<file path="config.mk">
export PLATFORM = ihp-sg13g2
export DESIGN_NAME = muldiv_unit
export DESIGN_NICKNAME = d
export VERILOG_FILES = /design/src/rtl/muldiv_pkg.sv /design/src/rtl/muldiv_signfix.sv /design/src/rtl/muldiv_unit.sv
export SDC_FILE = /design/constraint.sdc
export NUM_CORES = 1
export LEC_CHECK = 0
export BUFFER_PORTS_ARGS = -buffer_cell sg13g2_buf_2
export CORE_MARGIN = 35
export CORE_UTILIZATION = 45
export CTS_CLUSTER_SIZE = 6
export DETAILED_ROUTE_END_ITERATION = 16
export PLACE_DENSITY_LB_ADDON = 0.3
export SYNTH_ARGS = -nofsm -noshare
export SYNTH_HDL_FRONTEND = slang
export SYNTH_SLANG_ARGS = --single-unit
export TNS_END_PERCENT = 50
</file>
<file path="constraint.sdc">
create_clock -name clk -period 4.3 [get_ports clk]
set_clock_uncertainty 0.2 [all_clocks]
set_input_delay 0.43 -clock clk [delete_from_list [all_inputs] [get_ports clk]]
set_output_delay 0.43 -clock clk [all_outputs]
set_load 0.01 [all_outputs]
</file>
<file path="src/rtl/muldiv_pkg.sv">
// Shared types and constants for the iterative multiply/divide unit.
package muldiv_pkg;

  localparam int unsigned XLEN_DEFAULT = 32;

  typedef enum logic [1:0] {
    MD_MULT  = 2'b00,
    MD_MULTU = 2'b01,
    MD_DIV   = 2'b10,
    MD_DIVU  = 2'b11
  } md_op_e;

  typedef enum logic {
    IDLE = 1'b0,
    CALC = 1'b1
  } md_state_e;

endpackage

</file>
<file path="src/rtl/muldiv_signfix.sv">
// Conditional two's-complement negate: absolute value on entry, sign restore on exit.
module muldiv_signfix #(
  parameter int unsigned W = 32
) (
  input  logic [W-1:0] in_val,
  input  logic         neg,
  output logic [W-1:0] out_val
);

  // Negate when requested; the most negative value maps onto itself, which
  // reads correctly as an unsigned magnitude.
  always_comb begin
    out_val = neg ? (~in_val + W'(1)) : in_val;
  end

endmodule

</file>
<file path="src/rtl/muldiv_unit.sv">
// Multi-cycle MULT/MULTU/DIV/DIVU unit holding the architectural HI/LO registers.
module muldiv_unit
  import muldiv_pkg::*;
#(
  parameter int unsigned XLEN = XLEN_DEFAULT
) (
  input  logic            clk,
  input  logic            rst_n,
  input  logic            start,
  input  logic [1:0]      op,
  input  logic [XLEN-1:0] in_a,
  input  logic [XLEN-1:0] in_b,
  input  logic            hi_wr,
  input  logic            lo_wr,
  input  logic [XLEN-1:0] wdata,
  output logic            busy,
  output logic            done,
  output logic [XLEN-1:0] hi,
  output logic [XLEN-1:0] lo
);

  localparam int unsigned CW = $clog2(XLEN) + 1;

  md_state_e         state_q, state_d;
  md_op_e            op_q, op_d;
  logic [CW-1:0]     cnt_q, cnt_d;
  logic              neg_a_q, neg_a_d, neg_b_q, neg_b_d;
  logic [XLEN-1:0]   mag_a_q, mag_a_d, mag_b_q, mag_b_d;
  logic [XLEN-1:0]   a_raw_q, a_raw_d;
  logic [XLEN-1:0]   hi_q, hi_d, lo_q, lo_d;
  logic [2*XLEN-1:0] acc_q, acc_d, acc_nxt;
  logic              done_q, done_d;

  md_op_e            op_in;
  logic              op_in_signed, sgn_a, sgn_b, is_div_q, last_iter;
  logic [XLEN-1:0]   abs_a, abs_b, quo_fix, rem_fix;
  logic [2*XLEN-1:0] prod_fix;
  logic [XLEN:0]     mul_sum, rem_sh, rem_diff;

  assign op_in        = md_op_e'(op);
  assign op_in_signed = (op_in == MD_MULT) || (op_in == MD_DIV);
  assign sgn_a        = op_in_signed & in_a[XLEN-1];
  assign sgn_b        = op_in_signed & in_b[XLEN-1];
  assign is_div_q     = (op_q == MD_DIV) || (op_q == MD_DIVU);
  assign last_iter    = (state_q == CALC) && (cnt_q == CW'(XLEN - 1));

  muldiv_signfix #(.W(XLEN)) u_abs_a (.in_val(in_a), .neg(sgn_a), .out_val(abs_a));
  muldiv_signfix #(.W(XLEN)) u_abs_b (.in_val(in_b), .neg(sgn_b), .out_val(abs_b));

  muldiv_signfix #(.W(2*XLEN)) u_fix_prod (
    .in_val(acc_nxt), .neg(neg_a_q ^ neg_b_q), .out_val(prod_fix)
  );
  muldiv_signfix #(.W(XLEN)) u_fix_quo (
    .in_val(acc_nxt[XLEN-1:0]), .neg(neg_a_q ^ neg_b_q), .out_val(quo_fix)
  );
  muldiv_signfix #(.W(XLEN)) u_fix_rem (
    .in_val(acc_nxt[2*XLEN-1:XLEN]), .neg(neg_a_q), .out_val(rem_fix)
  );

  // One iteration: shift-add for multiply, restoring step for divide.
  // Multiply keeps {partial_hi, multiplier}; divide keeps {remainder, dividend/quotient}.
  always_comb begin
    mul_sum  = {1'b0, acc_q[2*XLEN-1:XLEN]} + {1'b0, (acc_q[0] ? mag_a_q : '0)};
    rem_sh   = {acc_q[2*XLEN-1:XLEN], acc_q[XLEN-1]};
    rem_diff = rem_sh - {1'b0, mag_b_q};
    if (is_div_q) begin
      if (!rem_diff[XLEN]) acc_nxt = {rem_diff[XLEN-1:0], acc_q[XLEN-2:0], 1'b1};
      else                 acc_nxt = {rem_sh[XLEN-1:0],   acc_q[XLEN-2:0], 1'b0};
    end else begin
      acc_nxt = {mul_sum, acc_q[XLEN-1:1]};
    end
  end

  // State register and all datapath flops.
  always_ff @(posedge clk) begin
    if (!rst_n) begin
      state_q <= IDLE;
      op_q    <= MD_MULT;
      cnt_q   <= '0;
      neg_a_q <= 1'b0;
      neg_b_q <= 1'b0;
      mag_a_q <= '0;
      mag_b_q <= '0;
      a_raw_q <= '0;
      acc_q   <= '0;
      hi_q    <= '0;
      lo_q    <= '0;
      done_q  <= 1'b0;
    end else begin
      state_q <= state_d;
      op_q    <= op_d;
      cnt_q   <= cnt_d;
      neg_a_q <= neg_a_d;
      neg_b_q <= neg_b_d;
      mag_a_q <= mag_a_d;
      mag_b_q <= mag_b_d;
      a_raw_q <= a_raw_d;
      acc_q   <= acc_d;
      hi_q    <= hi_d;
      lo_q    <= lo_d;
      done_q  <= done_d;
    end
  end

  // Next-state logic.
  always_comb begin
    state_d = state_q;
    unique case (state_q)
      IDLE:    if (start) state_d = CALC;
      CALC:    if (last_iter) state_d = IDLE;
      default: state_d = IDLE;
    endcase
  end

  // Datapath next values: operand capture, iteration, result write-back, MTHI/MTLO.
  always_comb begin
    op_d    = op_q;
    cnt_d   = cnt_q;
    neg_a_d = neg_a_q;
    neg_b_d = neg_b_q;
    mag_a_d = mag_a_q;
    mag_b_d = mag_b_q;
    a_raw_d = a_raw_q;
    acc_d   = acc_q;
    hi_d    = hi_q;
    lo_d    = lo_q;
    done_d  = 1'b0;
    if (state_q == IDLE) begin
      if (start) begin
        op_d    = op_in;
        neg_a_d = sgn_a;
        neg_b_d = sgn_b;
        mag_a_d = abs_a;
        mag_b_d = abs_b;
        a_raw_d = in_a;
        cnt_d   = '0;
        acc_d   = op_in[1] ? {{XLEN{1'b0}}, abs_a} : {{XLEN{1'b0}}, abs_b};
      end else begin
        if (hi_wr) hi_d = wdata;
        if (lo_wr) lo_d = wdata;
      end
    end else begin
      acc_d = acc_nxt;
      cnt_d = cnt_q + CW'(1);
      if (last_iter) begin
        cnt_d  = '0;
        done_d = 1'b1;
        if (is_div_q) begin
          // Zero divisor bypasses the sign fix and returns the raw dividend.
          if (mag_b_q == '0) begin
            lo_d = '1;
            hi_d = a_raw_q;
          end else begin
            lo_d = quo_fix;
            hi_d = rem_fix;
          end
        end else begin
          {hi_d, lo_d} = prod_fix;
        end
      end
    end
  end

  // Output decode.
  always_comb begin
    busy = (state_q == CALC);
    done = done_q;
    hi   = hi_q;
    lo   = lo_q;
  end

endmodule
</file>
==> metrics.txt, run 1 <==
antenna-violating nets left=0; top cells by area, synth=dfrbpq_1, o21ai_1, a21oi_1, nand2_1, buf_1; pins over their fanout limit=0; part of the power in the clock network=0.341; share of cells above drive strength 1=0.07176; gr ovfl total=0; switching part of the total=0.2618; H-tree Lvls=3; Synth warnings=1; DRC viols=0; final hold viol count=0; GR Util All Layers=0.1092; Max-slew headroom=0.7476; initial antenna violation count=0; Setup crit end kind=flop; Fillers=5399; f_max=244.3 MHz; final setup vio count=0; Internal=5.306 mW; RSZ-0062 raised after global routing=yes; clk sinks=234; outcome=completed; Reg clk slew, reported paths=0.02 ns; CP Class=reg -> reg; Post-Place Setup Slack=0.1896 ns; Final nets=3783; Yosys top cell by area=dfrbpq_1; Starting Density=0.4605; vias per inst=6.726; measured slew at the worst slew-check pin=0.6328 ns; Synth Area per Inst=12.29 sq um; Final period util=0.9520; Layout area overhead=10.63%; first-pass GRT wire length=173.1 mm; DRT iter0 DRCs=1892; startpoint types=flop; Max VDD drop=8.008 mV; Metal4 wire len=8.242 mm; Post-Synthesis Cells=3325; Placed Area=42910 sq um; HP Class=reg -> reg; Commonest cells post-synth=o21ai_1, nand2_1, buf_1, a21oi_1, nor2_1; Seq cells post-synth=234; drt pass-1 iters=5; die area=137900 sq um; cts bufs inserted=48; clock latency on the worst-skew pair=0.27 ns; # rows=78; Reg2Reg Setup Slack=0.21 ns; Finished Cell Area=45210 sq um; mapped cell area=40860 sq um; CTS tree=built; share of total power in sequential cells=0.447; crit-path max FO=8; Horiz. Die Dim=371.3 um; Setup WS post-layout=0.2066 ns; Req. time, crit path=4.25 ns; Die H=371.3 um; vias in the first global route=23480; num tapcells=0; core area=88740 sq um; DP HPWL=100.6 mm; most numerous cell in the Yosys netlist=o21ai_1; vias=24740; sequential area share after synthesis=0.2806; Max-Cap Viols=0; leakage power=2892 nW; Yosys top cell area share=0.2806; WL final=120.4 mm; minimum clock period=4.093 ns; WL Metal2=56.71 mm; worst-case clock buffer depth=3; Power Dens Cells=159.1 nW/um^2; port buffer count=168; Antenna Cells=0; I/O Pins=169; pin count of the biggest net entering global routing=9; Routed wire per std cell=32.73 um; synth unique cells=38; Comb pwr share=0.211; Slew Limit Fails=0; P_sw=1.883 mW; Synth Flop Type=dfrbpq_1; clock root buffer=buf_16; Placer Congestion=0.5625; Metal3 wire len=54.92 mm; Worst Path Arrival=4.04 ns
kinds of logic after synthesis:
group / after synthesis / synth area share
AND/OR/NAND/NOR: 1363 / 0.2979
multiplexers: 42 / 0.01865
XOR/XNOR: 236 / 0.08384
flip-flops: 234 / 0.2806
buffers and inverters: 601 / 0.1106
other: 1 / 0.0001776
AO/OA/AOI/OAI: 848 / 0.2083
final timing paths:
| kind | startpoint | depth (start not counted) | to |
|---|---|---|---|
| worst max register to register | acc_q[39] | 21 | hi[15] |
| worst min-delay path | cnt_q[5] | 1 | cnt_q[5] |
| worst min register to register | cnt_q[5] | 1 | cnt_q[5] |
| worst max-delay path | acc_q[39] | 21 | hi[15] |
power groups by stage:
stage | Sequential [mW] | Combinational [mW] | Clock (mW)
2_1_floorplan | 3.18 | 1.10 | 0
3_3_place_gp | 3.23 | 1.46 | 0
3_5_place_dp | 3.24 | 1.47 | 0
4_1_cts | 3.21 | 1.47 | 2.45
5_1_grt | 3.23 | 1.64 | 2.53
6_report | 3.22 | 1.52 | 2.46
area by class of cell:
type / count / area [sq um] / share of cell area
clock buffer: 49 / 2223 / 0.04917
sequential: 234 / 11460 / 0.2536
tie: 234 / 1698 / 0.03757
inverter: 170 / 925.3 / 0.02047
multi-input combinational: 2489 / 24900 / 0.5508
timing repair buffer: 503 / 3999 / 0.08846
registers in the layout (all words and copies together) (netlist names), 6 cells and up:
signal / cells
mag_a_q: 32
hi: 32
mag_b_q: 32
acc_q: 64
lo: 32
cnt_q: 6
a_raw_q: 31
metal layers:
layer | part of all wire | GRT usage | vias to the layer above
Metal1 | - | - | 11940
Metal2 | 0.47 | 0.2566 | 11620
Metal3 | 0.46 | 0.1824 | 1155
Metal4 | 0.068 | 0.003562 | 35
Metal5 | 0.0044 | 0.001133 | -
per-stage QoR:
stage / utilization / cells / setup TNS [ns] / total power [mW] / hold WS (ns)
after floorplan: - / 3558 / 0 / 4.272 / 0.06899
after global placement: 0.4835 / 3627 / 0 / 4.696 / 0.08284
after detailed placement: 0.4835 / 3627 / 0 / 4.702 / 0.09266
after CTS: 0.5086 / 3676 / 0 / 7.138 / 0.09792
after global routing: 0.5094 / 3679 / -0.009358 / 7.405 / 0.09299
final: 0.5094 / 3679 / 0 / 7.192 / 0.09887
layout by cell type (no fill, tap or decap), types with 61 or more instances in the layout:
cell      Yosys  final
nor2b_1      78     77
buf_2        77    175
nor2_1      264    264
dfrbpq_1    234    234
nand3_1     134    134
inv_1       170    170
and2_1       61     61
buf_1       319    325
o21ai_1     348    348
nand2b_1     78     78
nor3_1      146    146
a221oi_1     84     84
a21oi_1     281    281
a22oi_1      75     75
xor2_1       87     87
xnor2_1     149    149
nand2_1     322    322
tiehi         1    234
worst max-delay path: stages, from the launching register on:
cell and delay, ns:
dfrbpq_1 0.26, nand2b_1 0.14, nand4_1 0.20, buf_1 0.16
a22oi_1 0.20, a21oi_2 0.09, a221oi_1 0.31, a21oi_2 0.17
buf_2 0.16, buf_1 0.19, buf_1 0.15, mux2_1 0.14
nand4_1 0.07, buf_1 0.17, nand3_1 0.32, nand2b_1 0.19
or3_1 0.21, and2_1 0.14, xnor2_1 0.10, a221oi_1 0.25
a21oi_1 0.07, a21oi_1 0.08
repair_timing:
| action | CTS | global route |
|---|---|---|
| setup endpoints to repair | 0 | 10 |
| resized for setup | 0 | 3 |
| setup buffers | 0 | 3 |
| endpoints found under the hold margin | 0 | 0 |
| hold buffers | 0 | 0 |
(Power assumes the default switching activity.)
==> run 2, diff against run 1 <==
--- a/config.mk
+++ b/config.mk
@@ -5,11 +5,12 @@
 export SDC_FILE = /design/constraint.sdc
 export NUM_CORES = 1
 export LEC_CHECK = 0
-export BUFFER_PORTS_ARGS = -buffer_cell sg13g2_buf_2
 export CORE_MARGIN = 35
 export CORE_UTILIZATION = 45
 export CTS_CLUSTER_SIZE = 6
 export DETAILED_ROUTE_END_ITERATION = 16
+export DONT_BUFFER_PORTS = 1
+export MAX_ROUTING_LAYER = Metal4
 export PLACE_DENSITY_LB_ADDON = 0.3
 export SYNTH_ARGS = -nofsm -noshare
 export SYNTH_HDL_FRONTEND = slang
==> metrics.txt, run 2 (synthesized netlist as in run 1, its figures left out) <==
Crit-path slowest cell=a221oi_1; final hold viol count=0; # rows=78; DP HPWL=99.65 mm; Comb pwr share=0.201; DRT iter0 DRCs=1949; crit-path max FO=8; Most Frequent Cell on Critical Path=buf_1; Fillers=5459; Worst Path Arrival=4.02 ns; HP Class=in -> reg; vias per inst=6.867; Placer Congestion=0.6757; share of cells above drive strength 1=0.02666; Max VDD drop=8.071 mV; max FFs per register=64; measured slew at the worst slew-check pin=0.8361 ns; f_max=245.5 MHz; startpoint types=flop; gr ovfl total=0; Starting Density=0.4605; initial antenna violation count=0; pins over their fanout limit=0; cts bufs inserted=48; worst-case clock buffer depth=3; Metal3 Use GR=0.1867; post-cts sizing count=0; Final nets=3630; setup bufs post-CTS=0; first-pass GRT wire length=172.3 mm; vias=24210; outcome=completed; leakage power=2955 nW; Setup crit end kind=flop; final setup vio count=0; Buf+Inv Stages, Crit Path=5; Horiz. Die Dim=371.3 um; crit-path cells=nand2b_1 > nand4_1 > buf_1 > a22oi_1 > a21oi_2 > a221oi_1 > a21oi_2 > xnor2_1 > buf_1 > buf_1 > buf_1 > or4_1 > nand3_1 > nor4_1 > buf_1 > nand3_1 > or3_1 > or4_1 > a21oi_1 > o21ai_1 > a221oi_1; H-tree Lvls=3; RSZ-0062 raised after global routing=no; grt peak-use layer=Metal2; clock latency on the worst-skew pair=0.29 ns; Slew Limit Fails=0; I/O Pins=169; Metal2 Use GR=0.2539; CTS tree=built; part of the power in the clock network=0.344; Req. time, crit path=4.24 ns; DRC viols=0; slowest stage delay, CP=0.35 ns; clock root buffer=buf_16; clk sinks=234; Power Dens Cells=162.1 nW/um^2; most common cell after layout, fill and taps aside=o21ai_1; Max-Cap Viols=0; Final period util=0.9474; vias in the first global route=23050; Top reg by flops=acc_q; Reg clk slew, reported paths=0.02 ns; WL final=120.3 mm; GR Util All Layers=0.1507; setup TNS=0 ns; P_sw=1.846 mW; pin count of the biggest net entering global routing=78; Max-slew headroom=0.6666; Routed wire per std cell=34.11 um; FF+latch area=11460 sq um; CP Class=reg -> reg; Internal=5.273 mW; R2R depth=21; GRT Metal4 Usage=0.002868; share of total power in sequential cells=0.455; most frequent cells in the layout=o21ai_1, nand2_1, buf_1, a21oi_1, nor2_1; Hold Path Stages=2; num tapcells=0; antenna-violating nets left=0; Die H=371.3 um; switching part of the total=0.2592; Final Power=7.123 mW; multi-input logic area=24870 sq um; CP Depth=21; core area=88740 sq um; minimum clock period=4.074 ns; die area=137900 sq um; port buffer count=0; drt pass-1 iters=5; Antenna Cells=0; Largest delay share family, worst path=simple AND/OR/NAND/NOR gates; Layout area overhead=7.504%
-- run 2: cell count changes in the layout (fill, tap and decap cells not counted), moves of 2 or more --
cell and delta:
dlygate4sd3_1 +19, nor4_1 +2, buf_4 -2, nor4_2 -2, buf_1 -5, buf_2 -165
-- run 2: metal layers --
metal / wire [um] / vias up
Metal5: 0 / -
Metal3: 56200 / 1006
Metal1: - / 11640
Metal2: 56350 / 11570
Metal4: 7725 / 0
-- run 2: worst paths after layout --
kind               start          end  slack [ns]
max            acc_q[39]       hi[29]        0.23
min                rst_n       lo[19]        0.04
max reg2reg    acc_q[39]       hi[29]        0.23
min reg2reg  mag_a_q[17]  mag_a_q[17]        0.09
-- run 2: final cells by class --
class,count,share of cell area
multi-input combinational,2489,0.5662
tie,234,0.03866
timing repair buffer,350,0.06253
sequential,234,0.2610
inverter,170,0.02106
clock buffer,49,0.05060
-- run 2: through the flow --
step | util | instances | cell area [sq um] | setup WS (ns) | hold WS [ns]
after floorplan | - | 3558 | 42550 | 1.106 | 0.06899
after global routing | 0.4951 | 3526 | 43930 | 0.01573 | 0.001067
after detailed placement | 0.4665 | 3458 | 41400 | 0.3028 | 0.08088
final | 0.4951 | 3526 | 43930 | 0.2262 | 0.04386
after global placement | 0.4665 | 3458 | 41400 | 0.3528 | 0.07103
after CTS | 0.4923 | 3511 | 43680 | 0.2937 | 0.001323
-- run 2: power groups by stage --
stage | sequential (mW) | clock, mW | combinational (mW)
final | 3.24 | 2.45 | 1.43
after global routing | 3.25 | 2.54 | 1.55
after CTS | 3.24 | 2.45 | 1.38
after detailed placement | 3.26 | 0 | 1.37
after global placement | 3.26 | 0 | 1.37
after floorplan | 3.18 | 0 | 1.10
-- run 2: what timing repair did --
item,CTS,global route
hold buffers,4,15
setup endpoints to repair,0,0
endpoints found under the hold margin,4,15
==> run 3, diff against run 2 <==
--- a/config.mk
+++ b/config.mk
@@ -5,11 +5,11 @@
 export SDC_FILE = /design/constraint.sdc
 export NUM_CORES = 1
 export LEC_CHECK = 0
+export BUFFER_PORTS_ARGS = -buffer_cell sg13g2_buf_2
 export CORE_MARGIN = 35
 export CORE_UTILIZATION = 45
 export CTS_CLUSTER_SIZE = 6
 export DETAILED_ROUTE_END_ITERATION = 16
-export DONT_BUFFER_PORTS = 1
 export MAX_ROUTING_LAYER = Metal4
 export PLACE_DENSITY_LB_ADDON = 0.3
 export SYNTH_ARGS = -nofsm -noshare
==> metrics.txt, run 3 (synthesized netlist as in run 1, its figures left out) <==
placed cell count=3627; max FFs per register=64; Horiz. Die Dim=371.3 um; vias=24810; pin count of the biggest net entering global routing=9; multi-input logic area=24900 sq um; DP HPWL=100.6 mm; Reg clk slew, reported paths=0.02 ns; Max-Cap Viols=0; Worst Path Arrival=4.07 ns; outcome=completed; worst-case clock buffer depth=3; # rows=78; measured slew at the worst slew-check pin=0.6862 ns; antenna-violating nets left=0; minimum clock period=4.121 ns; pins over their fanout limit=0; CTS tree=built; Final Power=7.196 mW; CP Class=reg -> reg; I/O Pins=169; Setup crit end kind=flop; share of cells above drive strength 1=0.07176; clock root buffer=buf_16; initial antenna violation count=0; hold_ws=0.09780 ns; final hold viol count=0; Final nets=3783; RR Startpoint=acc_q[39]; Hold Path Stages=1; core area=88740 sq um; Req. time, crit path=4.25 ns; Placer Congestion=0.7013; HP Class=reg -> reg; startpoint types=flop; Reg2Reg Setup Slack=0.18 ns; f_max=242.7 MHz; Worst Setup SP=acc_q[39]; most common cell after layout, fill and taps aside=o21ai_1; drt pass-1 iters=5; hold-fix buffers at CTS=0; Antenna Cells=0; first-pass GRT wire length=173.2 mm; Die H=371.3 um; Starting Density=0.4605; RSZ-0062 raised after global routing=yes; R2R depth=21; Final period util=0.9584; gr ovfl total=0; num tapcells=0; clk sinks=234; vias per inst=6.743; Max-slew headroom=0.7263; port buffer count=168; Power Dens Cells=159.2 nW/um^2; Slew Limit Fails=0; Layout area overhead=10.63%; leakage power=2892 nW; crit-path max FO=8; H-tree Lvls=3; final std cells w/o fill=3679; final setup vio count=0; die area=137900 sq um; Top reg by flops=acc_q; clock latency on the worst-skew pair=0.28 ns; vias in the first global route=23610; GR Util All Layers=0.1505; Max VDD drop=8.038 mV; hold wc startpoint=cnt_q[5]; most frequent cells in the layout=o21ai_1, buf_1, nand2_1, a21oi_1, nor2_1; DRC viols=0; WL final=120.8 mm; FF+latch area=11460 sq um; cts bufs inserted=48; Routed wire per std cell=32.82 um; Fillers=5399; DRT iter0 DRCs=1878; final core occ=0.5094
-- run 3: cell count changes in the layout (fill, tap and decap cells not counted) --
| cell | change |
|---|---|
| buf_2 | +165 |
| dlygate4sd3_1 | -19 |
| buf_1 | +5 |
| buf_4 | +2 |
| nor4_1 | -2 |
| nor4_2 | +2 |
| nor2b_1 | -1 |
| nor2b_2 | +1 |
-- run 3: layer usage --
metal   wire, um  track usage
Metal4      8211     0.003773
Metal5         0            -
Metal3     55550       0.1832
Metal2     56990       0.2567
-- run 3: through the flow --
step           setup TNS (ns)  setup slack, ns  instance area, sq um
6_report                    0           0.1789                 45210
5_1_grt              -0.01858         -0.01858                 45210
3_5_place_dp                0           0.1896                 42910
2_1_floorplan               0            1.106                 42550
3_3_place_gp                0           0.3361                 42910
4_1_cts                     0           0.1697                 45130
-- run 3: worst paths after layout --
kind,endpoint
min,cnt_q[5]
max reg2reg,hi[15]
min reg2reg,cnt_q[5]
max,hi[15]
-- run 3: final cells by class --
class,count,share of cell area
sequential,234,0.2536
clock buffer,49,0.04917
multi-input combinational,2489,0.5508
tie,234,0.03757
timing repair buffer,503,0.08846
inverter,170,0.02047
-- run 3: repair_timing --
item / CTS / global route
resized for setup: 0 / 3
hold endpoints to repair: 0 / 0
setup buffers: 0 / 3
setup endpoints to repair: 0 / 10
-- run 3: critical path, cell delays in order (launching register included) --
cell and delay (ns):
dfrbpq_1 0.25, nand2b_1 0.15, nand4_1 0.20, buf_1 0.16, a22oi_1 0.20, a21oi_2 0.09, a221oi_1 0.31, a21oi_2 0.17
buf_2 0.16, buf_1 0.19, buf_1 0.15, mux2_1 0.14, nand4_1 0.08, buf_1 0.17, nand3_1 0.32, nand2b_1 0.18
or3_1 0.21, and2_1 0.15, xnor2_1 0.11, a221oi_1 0.25, a21oi_1 0.07, a21oi_1 0.08
-- run 3: power by group --
group	switching [mW]	internal, mW	total (mW)
registers	0.0962	3.12	3.22
logic	0.992	0.531	1.52
clock network	0.799	1.66	2.46
